<file path="config.mk">
export PLATFORM = ihp-sg13g2
export DESIGN_NAME = arrow_scroller
export DESIGN_NICKNAME = d
export VERILOG_FILES = /design/src/rtl/arrow_scroller.sv
export SDC_FILE = /design/constraint.sdc
export NUM_CORES = 1
export LEC_CHECK = 0
export ABC_AREA = 1
export BUFFER_PORTS_ARGS = -buffer_cell sg13g2_buf_2
export CORE_UTILIZATION = 56
export CTS_CLUSTER_DIAMETER = 80
export CTS_CLUSTER_SIZE = 8
export DETAILED_ROUTE_END_ITERATION = 12
export GPL_TIMING_DRIVEN = 0
export PLACE_DENSITY = 0.92
export SKIP_CTS_REPAIR_TIMING = 1
export SYNTH_ARGS = -nofsm -noshare
export SYNTH_HDL_FRONTEND = slang
export SYNTH_SLANG_ARGS = --single-unit
</file>
<file path="constraint.sdc">
create_clock -name clk -period 3.7 [get_ports clk]
set_input_delay 0.37 -clock clk [delete_from_list [all_inputs] [get_ports clk]]
set_output_delay 0.37 -clock clk [all_outputs]
set_load 0.02 [all_outputs]
</file>
<file path="src/rtl/arrow_scroller.sv">
// Falling-arrow generator for the 16x16 LED matrix: four lanes scroll down one row
// per tick, key presses are judged at the bottom row, and score/miss totals are kept.
module arrow_scroller #(
    parameter int          TICK_DIV  = 25000000,
    parameter int          MAX_MISS  = 8,
    parameter logic [15:0] LFSR_SEED = 16'hACE1
) (
    input  logic              clk,
    input  logic              RST,
    input  logic              run,
    input  logic [3:0]        key,
    input  logic [3:0]        inject,
    output logic [15:0][15:0] arrow_pixels,
    output logic              hit,
    output logic              miss,
    output logic [7:0]        score,
    output logic [3:0]        misses,
    output logic              game_over
);

    localparam int             CW        = (TICK_DIV > 2) ? $clog2(TICK_DIV) : 1;
    localparam logic [CW-1:0]  TICK_LAST = CW'(TICK_DIV - 1);
    localparam logic [3:0]     MISS_LIM  = 4'(MAX_MISS);

    localparam logic [1:0] IDLE = 2'd0;
    localparam logic [1:0] PLAY = 2'd1;
    localparam logic [1:0] OVER = 2'd2;

    logic [1:0]       state_reg, state_next;
    logic [15:0][3:0] occ_reg, occ_next;
    logic [7:0]       score_reg, score_next;
    logic [3:0]       misses_reg, misses_next;
    logic [CW-1:0]    cnt_reg, cnt_next;
    logic [15:0]      lfsr_reg, lfsr_next;
    logic             hit_reg, hit_next;
    logic             miss_reg, miss_next;

    logic [15:0][3:0] occ_judged, occ_upd;
    logic [3:0]       hit_mask, miss_mask, spawn;
    logic [8:0]       score_sum;
    logic [4:0]       miss_sum;
    logic [7:0]       score_upd;
    logic [3:0]       misses_upd;
    logic [15:0]      lfsr_upd;
    logic             tick;

    function automatic logic [2:0] popcnt4(input logic [3:0] v);
        return {2'b00, v[0]} + {2'b00, v[1]} + {2'b00, v[2]} + {2'b00, v[3]};
    endfunction

    always_ff @(posedge clk) begin
        if (RST) begin
            state_reg  <= IDLE;
            occ_reg    <= '0;
            score_reg  <= '0;
            misses_reg <= '0;
            cnt_reg    <= '0;
            lfsr_reg   <= LFSR_SEED;
            hit_reg    <= 1'b0;
            miss_reg   <= 1'b0;
        end else begin
            state_reg  <= state_next;
            occ_reg    <= occ_next;
            score_reg  <= score_next;
            misses_reg <= misses_next;
            cnt_reg    <= cnt_next;
            lfsr_reg   <= lfsr_next;
            hit_reg    <= hit_next;
            miss_reg   <= miss_next;
        end
    end

    // Key judging happens first so a press in the tick cycle rescues the arrow.
    always_comb begin
        tick       = (cnt_reg == TICK_LAST);
        hit_mask   = key & occ_reg[15];
        occ_judged = occ_reg;
        occ_judged[15] = occ_reg[15] & ~key;
        score_sum  = {1'b0, score_reg} + {6'd0, popcnt4(hit_mask)};
        score_upd  = score_sum[8] ? 8'hFF : score_sum[7:0];
        miss_mask  = tick ? occ_judged[15] : 4'b0000;
        miss_sum   = {1'b0, misses_reg} + {2'd0, popcnt4(miss_mask)};
        misses_upd = miss_sum[4] ? 4'hF : miss_sum[3:0];
        spawn      = (lfsr_reg[2] ? (4'b0001 << lfsr_reg[1:0]) : 4'b0000) | inject;
        lfsr_upd   = {lfsr_reg[14:0], lfsr_reg[15] ^ lfsr_reg[13] ^ lfsr_reg[12] ^ lfsr_reg[10]};
        occ_upd    = tick ? {occ_judged[14:0], spawn} : occ_judged;
    end

    always_comb begin
        state_next  = state_reg;
        occ_next    = occ_reg;
        score_next  = score_reg;
        misses_next = misses_reg;
        cnt_next    = cnt_reg;
        lfsr_next   = lfsr_reg;
        hit_next    = 1'b0;
        miss_next   = 1'b0;
        case (state_reg)
            IDLE: begin
                occ_next = '0;
                cnt_next = '0;
                if (run) begin
                    state_next  = PLAY;
                    score_next  = '0;
                    misses_next = '0;
                end
            end
            PLAY: begin
                if (!run) begin
                    state_next = IDLE;
                    occ_next   = '0;
                    cnt_next   = '0;
                end else begin
                    occ_next    = occ_upd;
                    score_next  = score_upd;
                    misses_next = misses_upd;
                    hit_next    = |hit_mask;
                    miss_next   = |miss_mask;
                    cnt_next    = tick ? '0 : cnt_reg + 1'b1;
                    lfsr_next   = tick ? lfsr_upd : lfsr_reg;
                    if (misses_upd >= MISS_LIM) begin
                        state_next = OVER;
                        occ_next   = '0;
                    end
                end
            end
            OVER: begin
                occ_next = '0;
                cnt_next = '0;
                if (!run) begin
                    state_next = IDLE;
                end
            end
            default: begin
                state_next = IDLE;
                occ_next   = '0;
                cnt_next   = '0;
            end
        endcase
    end

    // Each lane is drawn two pixels wide in the middle of its 4-column slot.
    generate
        for (genvar gi = 0; gi < 16; gi++) begin : g_row
            assign arrow_pixels[gi] = {1'b0, occ_reg[gi][3], occ_reg[gi][3], 1'b0,
                                       1'b0, occ_reg[gi][2], occ_reg[gi][2], 1'b0,
                                       1'b0, occ_reg[gi][1], occ_reg[gi][1], 1'b0,
                                       1'b0, occ_reg[gi][0], occ_reg[gi][0], 1'b0};
        end
    endgenerate

    assign hit       = hit_reg;
    assign miss      = miss_reg;
    assign score     = score_reg;
    assign misses    = misses_reg;
    assign game_over = (state_reg == OVER);

endmodule

</file>
==> results of run 1 <==
-- routing by layer --
layer | global-route usage [%] | vias up | wire, um
Metal4 | 0.418 | 2 | 1260
Metal2 | 31.9 | 2700 | 17300
Metal1 | - | 3446 | -
Metal3 | 16.0 | 204 | 11600
Metal5 | 0 | - | 13
-- final cells by class --
cell class | count | area, um^2
repair buffers | 182 | 1600
flip-flops and latches | 121 | 5930
clock buffers | 49 | 1500
multi-input cells | 480 | 4500
tie cells | 249 | 1810
fillers | 886 | 4480
plain buffers | 221 | 1870
clock inverters | 7 | 38.1
inverters | 63 | 348
-- report_power, final --
part | switching, mW | internal, mW
Combinational | 0.102 | 0.0352
Clock | 0.507 | 1.28
Sequential | 0.000572 | 1.76
-- worst max path at each step --
stage / startpoint / endpoint / slack (ps) / cells past startpoint
after floorplan: key[0] / score[3] / 2010 / 14
after global placement: run / cnt_reg[1] / 1720 / 10
after detailed placement: cnt_reg[0] / arrow_pixels[41] / 1030 / 18
after CTS: cnt_reg[17] / arrow_pixels[17] / 910 / 19
after global routing: cnt_reg[17] / arrow_pixels[21] / 670 / 19
final: cnt_reg[17] / arrow_pixels[17] / 940 / 19
-- tightest hold or removal path: stages --
cell     delay [ps]
buf_2            60
nand2_1          40
a21oi_1          60
-- cell families after synthesis --
group                     count (synthesis)  share of synthesized area [%]
and+or+nand+nor                         377                           27.4
buffers and inverters                   284                           17.5
DFF                                     121                           46.8
AOI/OAI and AO/OA                        89                           6.57
xor gates and xnor gates                 14                           1.60
other                                     2                          0.115
-- stage by stage --
step	setup slack (ps)	cell area [um^2]	total power, mW	utilization [%]
6_report	937	17600	3.69	79.7
5_1_grt	672	17600	3.78	79.7
4_1_cts	911	17600	3.68	79.7
3_5_place_dp	1030	16100	1.90	72.7
3_3_place_gp	1720	15800	1.89	71.8
2_1_floorplan	2010	14500	1.88	-
-- layout by cell type, fill, tap and decap left out, types with 4 or more instances in the layout --
cell,instances
buf_1,242
buf_2,154
nor2_1,152
tielo,128
dfrbpq_1,121
tiehi,121
nand2_1,72
inv_1,67
nor3_2,49
a21oi_1,46
o21ai_1,38
buf_8,33
nor3_1,27
buf_16,23
nor2_2,20
nand3_1,18
nand2_2,12
xnor2_1,11
nand2b_1,9
nor2b_1,8
a21oi_2,4
==> results by group, run 1 <==
Synth
  – Synth Register Bits: 121
  – Post-Syn Area: 0.0127 mm^2
  – Count leader, synth: buf_1
  – Register area share after synthesis: 46.8%
  – Ys flop type: dfrbpq_1
  – Gate Count Post-Synth: 887
  – Ranking of synthesized cells by area: dfrbpq_1, buf_1, nor2_1
  – Syn_area_per_cell: 14.3 um^2
  – Synth cell count leaders: buf_1, nor2_1, dfrbpq_1, nand2_1, inv_1
  – Synth cell types: 27
  – Top cell type's share of synthesized area: 46.8%
  – Warnings, synthesis: 1
  – Yosys top cell by area: dfrbpq_1

Clock tree
  – CTS tree: done
  – Worst-case clock buffer depth: 3
  – CTS clk-pin slew, worst paths: 20 ps
  – Worst skew pair latency: 360 ps
  – Clock Sinks: 121
  – H-tree depth: 5
  – Clock root buffer: buf_8
  – Total CTS buffers: 49

Outcome
  – Run status: complete, but fails checks
  – Failing checks: max-fanout violations

Critical path
  – Worst EP arrival: 2990 ps
  – Startpoint Class: flip-flop
  – Slowest cell on crit path: buf_1
  – Crit path max-delay family: buffers and inverters
  – Reg2reg end: arrow_pixels[17]
  – Bufs and invs on worst path: 6
  – CP most frequent cell: nand2_2
  – CP Cell Sequence: inv_1, nand2_1, nor2_1, nand3_1, nor2_1, nand2_1, nor3_1, a21oi_1, xnor2_1, o21ai_1, nand2_2, nand2_2, inv_2, nand2_2, buf_16, buf_1, buf_16, buf_1, nor2_2
  – Crit path max fanout: 8
  – Worst setup EP type: flip-flop
  – FF-to-FF path depth: 19
  – Crit path kind: reg -> reg
  – R2r setup slk: 940 ps
  – Data required, critical path: 3930 ps
  – R2R Path Start: cnt_reg[17]
  – Critical Path Max Stage Delay: 420 ps

Drt
  – DR iter-0 viols: 347
  – Remaining antenna violation count: 0
  – Final WL: 30,100 um
  – Routed WL per cell: 22.0 um
  – Via/cell ratio: 4.63
  – Remaining design rule violation count: 0
  – 1st-pass router iterations: 5
  – Via count: 6,352

Floorplanning
  – Tap cells: 0
  – Initial Utilization: 57.4%
  – Die height: 185 um
  – Ports: 282
  – Die ar.: 0.0344 mm^2
  – Total core area: 0.0221 mm^2
  – Die X: 185 um
  – Row cnt: 39

STA
  – Final Critical Period: 2760 ps
  – Max-Slew Margin vs Limit: 78.3%
  – RSZ-0062 raised after global routing: no
  – Setup TNS: 0 ps
  – Max-fanout violation count: 1
  – Period utilization: 74.7%
  – Hold Vio Cnt, Final: 0
  – Slew Limit Fails: 0
  – Count of final setup violators: 0
  – WHS: 214 ps
  – Slew at the pin with the worst max-slew slack: 544 ps
  – Worst Skew: 7.55 ps
  – Peak Freq: 362 MHz

Worst hold path
  – Hold-critical path endpoint: state_reg[1]
  – Hold Path Depth: 3
  – Min-delay src: run
  – Hold WC Path Type: in -> reg

Flow run
  – Max-Cap Viols: 0

GRT
  – Vias in the first global route: 6,384
  – Initial antenna violation count: 0
  – Total gr overflow: 0
  – Largest net degree at the start of global routing: 17
  – First-pass GRT wire length: 45,400 um
  – Overall Global Routing Usage: 11.6%

Layout
  – Ant diodes: 0
  – Number of flip-flops in the largest register: 64
  – Fin cells: 1,372
  – Share of cells above drive strength 1: 22.1%
  – Synth-to-layout area growth: 38.9%
  – Fin nets: 1,378

Placed design
  – I/O Buffers: 153
  – RePlAce Congestion: 0.593
  – Placed Cells: 1,316
  – Post-DP HPWL: 23,600 um

Pwr
  – Pwr/cell area: 210 mW/mm^2
  – LEAKAGE: 412 nW
  – Peak supply drop: 1.84 mV
Power figures use the tool's default switching activity.
==> run 2, diff against run 1 <==
--- a/config.mk
+++ b/config.mk
@@ -7,12 +7,12 @@
 export LEC_CHECK = 0
 export ABC_AREA = 1
 export BUFFER_PORTS_ARGS = -buffer_cell sg13g2_buf_2
-export CORE_UTILIZATION = 56
+export CORE_UTILIZATION = 47
 export CTS_CLUSTER_DIAMETER = 80
 export CTS_CLUSTER_SIZE = 8
 export DETAILED_ROUTE_END_ITERATION = 12
 export GPL_TIMING_DRIVEN = 0
-export PLACE_DENSITY = 0.92
+export PLACE_DENSITY = 0.82
 export SKIP_CTS_REPAIR_TIMING = 1
 export SYNTH_ARGS = -nofsm -noshare
 export SYNTH_HDL_FRONTEND = slang
==> constraint.sdc (replaced) <==
create_clock -name clk -period 2.5 [get_ports clk]
set_input_delay 0.25 -clock clk [delete_from_list [all_inputs] [get_ports clk]]
set_output_delay 0.25 -clock clk [all_outputs]
set_load 0.02 [all_outputs]
==> results by group, run 2 (same netlist as run 1, synthesis figures left out) <==
Outcome
  – Run status: complete, but fails checks
  – Failing checks: max-fanout violations

Critical path
  – Data required, critical path: 2740 ps (-1190 ps)
  – Crit path kind: reg -> reg
  – CP Depth: 18 (-1)
  – CP most frequent cell: nand2_2
  – CP Cell Sequence: nand2_2, nor4_2, nand2_2, nor2_1, nand2_1, nor3_1, a21oi_1, xnor2_1, o21ai_1, nand2_2, nand2_2, inv_2, nand2_2, buf_16, buf_4, buf_16, buf_2, nor3_2
  – Worst EP arrival: 2470 ps (-520 ps)
  – R2R Path Start: cnt_reg[0]
  – Bufs and invs on worst path: 5 (-1)
  – Crit path max fanout: 8 (unchanged)
  – CP startpoint: cnt_reg[0]
  – Startpoint Class: flip-flop
  – Critical Path Max Stage Delay: 210 ps (-210 ps)
  – FF-to-FF path depth: 18 (-1)
  – Slowest cell on crit path: dfrbpq_1
  – Worst setup EP type: flip-flop
  – Crit path max-delay family: simple AND/OR/NAND/NOR gates

Drt
  – Via count: 6,195 (-2.5%)
  – Remaining design rule violation count: 0 (unchanged)
  – 1st-pass router iterations: 4 (-1)
  – Routed WL per cell: 20.8 um (-5.3%)
  – DR iter-0 viols: 342 (-1.4%)
  – Remaining antenna violation count: 0 (unchanged)
  – Final WL: 28,600 um (-5.3%)
  – Via/cell ratio: 4.52 (-2.5%)

Layout
  – Ant diodes: 0 (unchanged)
  – Fill count: 1,323 (+49%)
  – Core Util, Final: 66.2% (-13 points)
  – Synth-to-layout area growth: 39.1%
  – Fin nets: 1,378 (unchanged)
  – Share of cells above drive strength 1: 22.6% (+0.51 points)
  – Most frequent cells in the layout: buf_1, buf_2, nor2_1
  – Most common cell after layout, fill and taps aside: buf_1
  – Fin cells: 1,372 (unchanged)
  – Number of flip-flops in the largest register: 64 (unchanged)

Clock tree
  – CTS tree: done
  – Clock root buffer: buf_8
  – Worst skew pair latency: 370 ps (about the same)
  – Total CTS buffers: 49 (unchanged)
  – H-tree depth: 5 (unchanged)
  – CTS clk-pin slew, worst paths: 20 ps (about the same)
  – Clock Sinks: 121 (unchanged)
  – Worst-case clock buffer depth: 3 (unchanged)

Pwr
  – Psw: 0.901 mW (+48%)
  – Gate power share: 3.7% (about the same)
  – LEAKAGE: 676 nW (+64%)
  – Clock share of power: 48.6% (about the same)
  – Internal Pwr Total: 4.56 mW (+48%)
  – Reg power frac: 47.7% (about the same)
  – Peak supply drop: 4.61 mV (+150%)
  – Pwr/cell area: 310 mW/mm^2 (+48%)
  – Switch share: 16.5% (about the same)

STA
  – Setup TNS: 0 ps (unchanged)
  – Slew at the pin with the worst max-slew slack: 235 ps (-308 ps)
  – Period utilization: 89.1% (+14 points)
  – RSZ-0062 raised after global routing: no
  – Worst Skew: 11.4 ps (+3.82 ps)
  – Slew Limit Fails: 0 (unchanged)
  – Peak Freq: 449 MHz (+24%)
  – WHS: 64.5 ps (-150 ps)
  – Count of final setup violators: 0 (unchanged)
  – Max-fanout violation count: 1 (unchanged)
  – Max-Slew Margin vs Limit: 90.6% (+12 points)
  – Final Critical Period: 2230 ps (-536 ps)
  – Hold Vio Cnt, Final: 0 (unchanged)

Placed design
  – RePlAce Congestion: 0.601 (+1.3%)
  – Post-DP HPWL: 22,900 um (-2.8%)
  – I/O Buffers: 153 (unchanged)
  – Placed Cells: 1,316 (unchanged)

GRT
  – Overall Global Routing Usage: 9.62% (-2.0 points)
  – Vias in the first global route: 6,338 (-0.72%)
  – Total gr overflow: 0 (unchanged)
  – First-pass GRT wire length: 44,000 um (-3.2%)
  – Initial antenna violation count: 0 (unchanged)
  – Largest net degree at the start of global routing: 17 (unchanged)

Floorplanning
  – Initial Utilization: 47.6% (-9.8 points)
  – Total core area: 0.0266 mm^2 (+21%)
  – Die X: 199 um (+7.4%)
  – Ports: 282 (unchanged)
  – Die height: 199 um (+7.4%)
  – Row cnt: 43 (+10%)
  – Tap cells: 0 (unchanged)
  – Die ar.: 0.0397 mm^2 (+15%)

Worst hold path
  – Hold WC Path Type: in -> reg
  – Min-delay src: run
  – Hold Path Depth: 3 (unchanged)

Flow run
  – Max-Cap Viols: 0 (unchanged)
[run 2: per-layer routing]
layer / global-route usage (%) / up-vias / routed length, um
Metal1: - / 3441 / -
Metal2: 25.2 / 2644 / 16400
Metal3: 14.4 / 110 / 11500
Metal4: 0.0671 / 0 / 666
Metal5: 0 / - / 0
[run 2: cell type report]
type | instances | area (um^2) | area share (%)
multi-input combinational | 480 | 4500 | 25.6
tie | 249 | 1810 | 10.3
clock buffer | 49 | 1500 | 8.54
inverter | 63 | 348 | 1.98
timing repair buffer | 182 | 1620 | 9.18
buffer | 221 | 1870 | 10.6
sequential | 121 | 5930 | 33.6
clock inverter | 7 | 38.1 | 0.216
[run 2: final timing paths]
kind	to	slack (ps)
min reg2reg	lfsr_reg[12]	290
max	arrow_pixels[213]	270
min	state_reg[1]	60
max reg2reg	arrow_pixels[213]	270
[run 2: power groups by stage]
stage	Combinational (mW)	Clock [mW]	Sequential [mW]
6_report	0.199	2.65	2.61
5_1_grt	0.218	2.79	2.61
4_1_cts	0.178	2.68	2.61
3_3_place_gp	0.172	0	2.63
3_5_place_dp	0.177	0	2.63
2_1_floorplan	0.160	0	2.63
[run 2: tightest hold or removal path, delay by kind of cell]
family,cells,cell delay [ps]
and+or+nand+nor,1,40
buffers and inverters,1,60
AOI/OAI and AO/OA,1,50
[run 2: per-stage QoR]
step / power [mW] / worst slack, ps / instance area, um^2
2_1_floorplan: 2.79 / 870 / 14500
3_3_place_gp: 2.80 / 589 / 15800
3_5_place_dp: 2.80 / -137 / 16100
4_1_cts: 5.46 / -145 / 17600
5_1_grt: 5.62 / 54.9 / 17600
6_report: 5.46 / 273 / 17600
==> run 3, diff against run 2 <==
--- a/config.mk
+++ b/config.mk
@@ -7,11 +7,13 @@
 export LEC_CHECK = 0
 export ABC_AREA = 1
 export BUFFER_PORTS_ARGS = -buffer_cell sg13g2_buf_2
+export CORE_ASPECT_RATIO = 0.8
 export CORE_UTILIZATION = 47
 export CTS_CLUSTER_DIAMETER = 80
 export CTS_CLUSTER_SIZE = 8
 export DETAILED_ROUTE_END_ITERATION = 12
 export GPL_TIMING_DRIVEN = 0
+export HOLD_SLACK_MARGIN = 0.03
 export PLACE_DENSITY = 0.82
 export SKIP_CTS_REPAIR_TIMING = 1
 export SYNTH_ARGS = -nofsm -noshare
==> results by group, run 3 (same netlist as run 1, synthesis figures left out) <==
Worst hold path
  – Hold Path Depth: 3 (unchanged)
  – Min-delay src: run
  – Hold WC Path Type: in -> reg
  – Hold-critical path endpoint: state_reg[1]

Layout
  – Core Util, Final: 67.1% (+0.89 points)
  – Share of cells above drive strength 1: 22.5% (-0.11 points)
  – Ant diodes: 0 (unchanged)
  – Most common cell after layout, fill and taps aside: buf_1
  – Number of flip-flops in the largest register: 64 (unchanged)
  – Most frequent cells in the layout: buf_1, buf_2, nor2_1
  – Fin nets: 1,380 (+0.15%)
  – Synth-to-layout area growth: 39.2% (about the same)

STA
  – RSZ-0062 raised after global routing: no
  – Period utilization: 89.9% (+0.82 points)
  – Max-Slew Margin vs Limit: 90.3% (-0.28 points)
  – Slew at the pin with the worst max-slew slack: 242 ps (+6.98 ps)
  – Slew Limit Fails: 0 (unchanged)
  – Peak Freq: 445 MHz (-0.91%)
  – Hold Vio Cnt, Final: 0 (unchanged)
  – Final Critical Period: 2250 ps (+20.5 ps)
  – Max-fanout violation count: 1 (unchanged)
  – Count of final setup violators: 0 (unchanged)
  – WHS: 98.7 ps (+34.2 ps)
  – Setup TNS: 0 ps (unchanged)
  – Worst Skew: 7.40 ps (-3.97 ps)

Drt
  – Via/cell ratio: 4.43 (-1.9%)
  – Metal3 Wirelength: 11,800 um (+2.5%)
  – Final WL: 28,400 um (-0.41%)
  – 1st-pass router iterations: 4 (unchanged)
  – Routed WL per cell: 20.7 um (-0.55%)
  – Remaining antenna violation count: 0 (unchanged)
  – Remaining design rule violation count: 0 (unchanged)
  – Metal4 WL: 340 um (-49%)
  – Via count: 6,084 (-1.8%)
  – Metal2 wire length: 16,300 um (-0.50%)
  – DR iter-0 viols: 288 (-16%)

Critical path
  – Worst setup EP type: flip-flop
  – CP Cell Sequence: nand2_2, nor3_2, nand2_2, nor2b_2, nand2_2, nor3_2, nand3_1, nand2_1, nor2b_1, a21oi_2, o21ai_1, nand2_2, nand2_2, inv_2, nand2_2, buf_16, buf_4, buf_16, buf_2, nor3_2
  – FF-to-FF path depth: 20 (+2)
  – Worst EP arrival: 2470 ps (about the same)
  – R2R Path Start: cnt_reg[0]
  – Crit path max-delay family: simple AND/OR/NAND/NOR gates
  – Bufs and invs on worst path: 5 (unchanged)
  – Crit path max fanout: 8 (unchanged)
  – R2r setup slk: 250 ps (-20 ps)
  – Crit path kind: reg -> reg
  – Startpoint Class: flip-flop
  – Slowest cell on crit path: dfrbpq_1
  – Reg2reg end: arrow_pixels[201]
  – Data required, critical path: 2720 ps (-20 ps)
  – Critical Path Max Stage Delay: 200 ps (about the same)
  – CP most frequent cell: nand2_2

Pwr
  – Peak supply drop: 7.74 mV (+68%)
  – LEAKAGE: 648 nW (-4.2%)
  – Pwr/cell area: 310 mW/mm^2 (about the same)
  – Total power: 5.46 mW (about the same)

Floorplanning
  – Die X: 219 um (+9.7%)
  – Tap cells: 0 (unchanged)
  – Die height: 182 um (-8.7%)
  – Initial Utilization: 48.2% (+0.61 points)
  – Ports: 282 (unchanged)
  – Total core area: 0.0263 mm^2 (-1.3%)
  – Die ar.: 0.0397 mm^2 (+0.18%)
  – Row cnt: 38 (-12%)

GRT
  – First-pass GRT wire length: 43,700 um (-0.56%)
  – Metal2 usage: 24.1% (-1.1 points)
  – Largest net degree at the start of global routing: 17 (unchanged)
  – Overall Global Routing Usage: 9.39% (-0.23 points)
  – Total gr overflow: 0 (unchanged)
  – Initial antenna violation count: 0 (unchanged)
  – Vias in the first global route: 6,334 (-0.063%)
  – Top Usage Layer GRT: Metal2
  – GRT Metal4 Usage: 0.0111% (-0.056 points)
  – Metal3 Use GR: 14.5% (+0.11 points)

Placed design
  – I/O Buffers: 153 (unchanged)
  – Post-DP HPWL: 23,100 um (+0.97%)
  – RePlAce Congestion: 0.591 (-1.6%)

Clock tree
  – CTS tree: done
  – CTS clk-pin slew, worst paths: 20 ps (about the same)
  – Worst skew pair latency: 360 ps (about the same)
  – Clock root buffer: buf_8
  – H-tree depth: 5 (unchanged)
  – Worst-case clock buffer depth: 3 (unchanged)
  – Clock Sinks: 121 (unchanged)
  – Total CTS buffers: 49 (unchanged)

Flow run
  – Max-Cap Viols: 0 (unchanged)

Outcome
  – Run status: complete, but fails checks
  – Failing checks: max-fanout violations
run 3: changes by cell type in the layout (fill, tap and decap cells not counted), sizes merged:
cell | before | now
buf | 452 | 454
run 3: how the worst max path moves through the flow:
stage / to / slack, ps / from / cells past startpoint
floorplan: arrow_pixels[33] / 870 / cnt_reg[0] / 18
global placement: cnt_reg[1] / 630 / run / 10
detailed placement: arrow_pixels[41] / -110 / cnt_reg[0] / 19
CTS: arrow_pixels[17] / -130 / cnt_reg[0] / 18
global route: arrow_pixels[41] / 40 / cnt_reg[0] / 19
finish: arrow_pixels[201] / 250 / cnt_reg[0] / 20
run 3: per-layer routing:
layer   share of wire (%)  up-vias
Metal5                  0        -
Metal2                 57     2588
Metal3                 42       70
Metal4                1.2        0
Metal1                  -     3426
run 3: report_power, final:
part	switching [mW]	internal (mW)	total (mW)
Sequential	0.000769	2.61	2.61
Combinational	0.147	0.0517	0.199
Clock	0.753	1.90	2.65
run 3: metrics by stage:
stage	std cells	cell area, um^2	worst slack, ps
global route	1374	17600	39.1
finish	1374	17600	252
detailed placement	1316	16100	-110
global placement	1287	15800	630
CTS	1372	17600	-134
floorplan	1134	14500	870
run 3: cell type report:
| class | instances | area, um^2 |
|---|---|---|
| Fill cell | 1329 | 8640 |
| Sequential cell | 121 | 5930 |
| Multi-Input combinational cell | 480 | 4500 |
| Buffer | 221 | 1870 |
| Tie cell | 249 | 1810 |
| Timing Repair Buffer | 184 | 1630 |
| Clock buffer | 49 | 1500 |
| Inverter | 63 | 348 |
| Clock inverter | 7 | 38.1 |
run 3: worst min-delay path: stages:
cell and delay (ps):
buf_2 70, nand2_1 40, a21oi_1 60
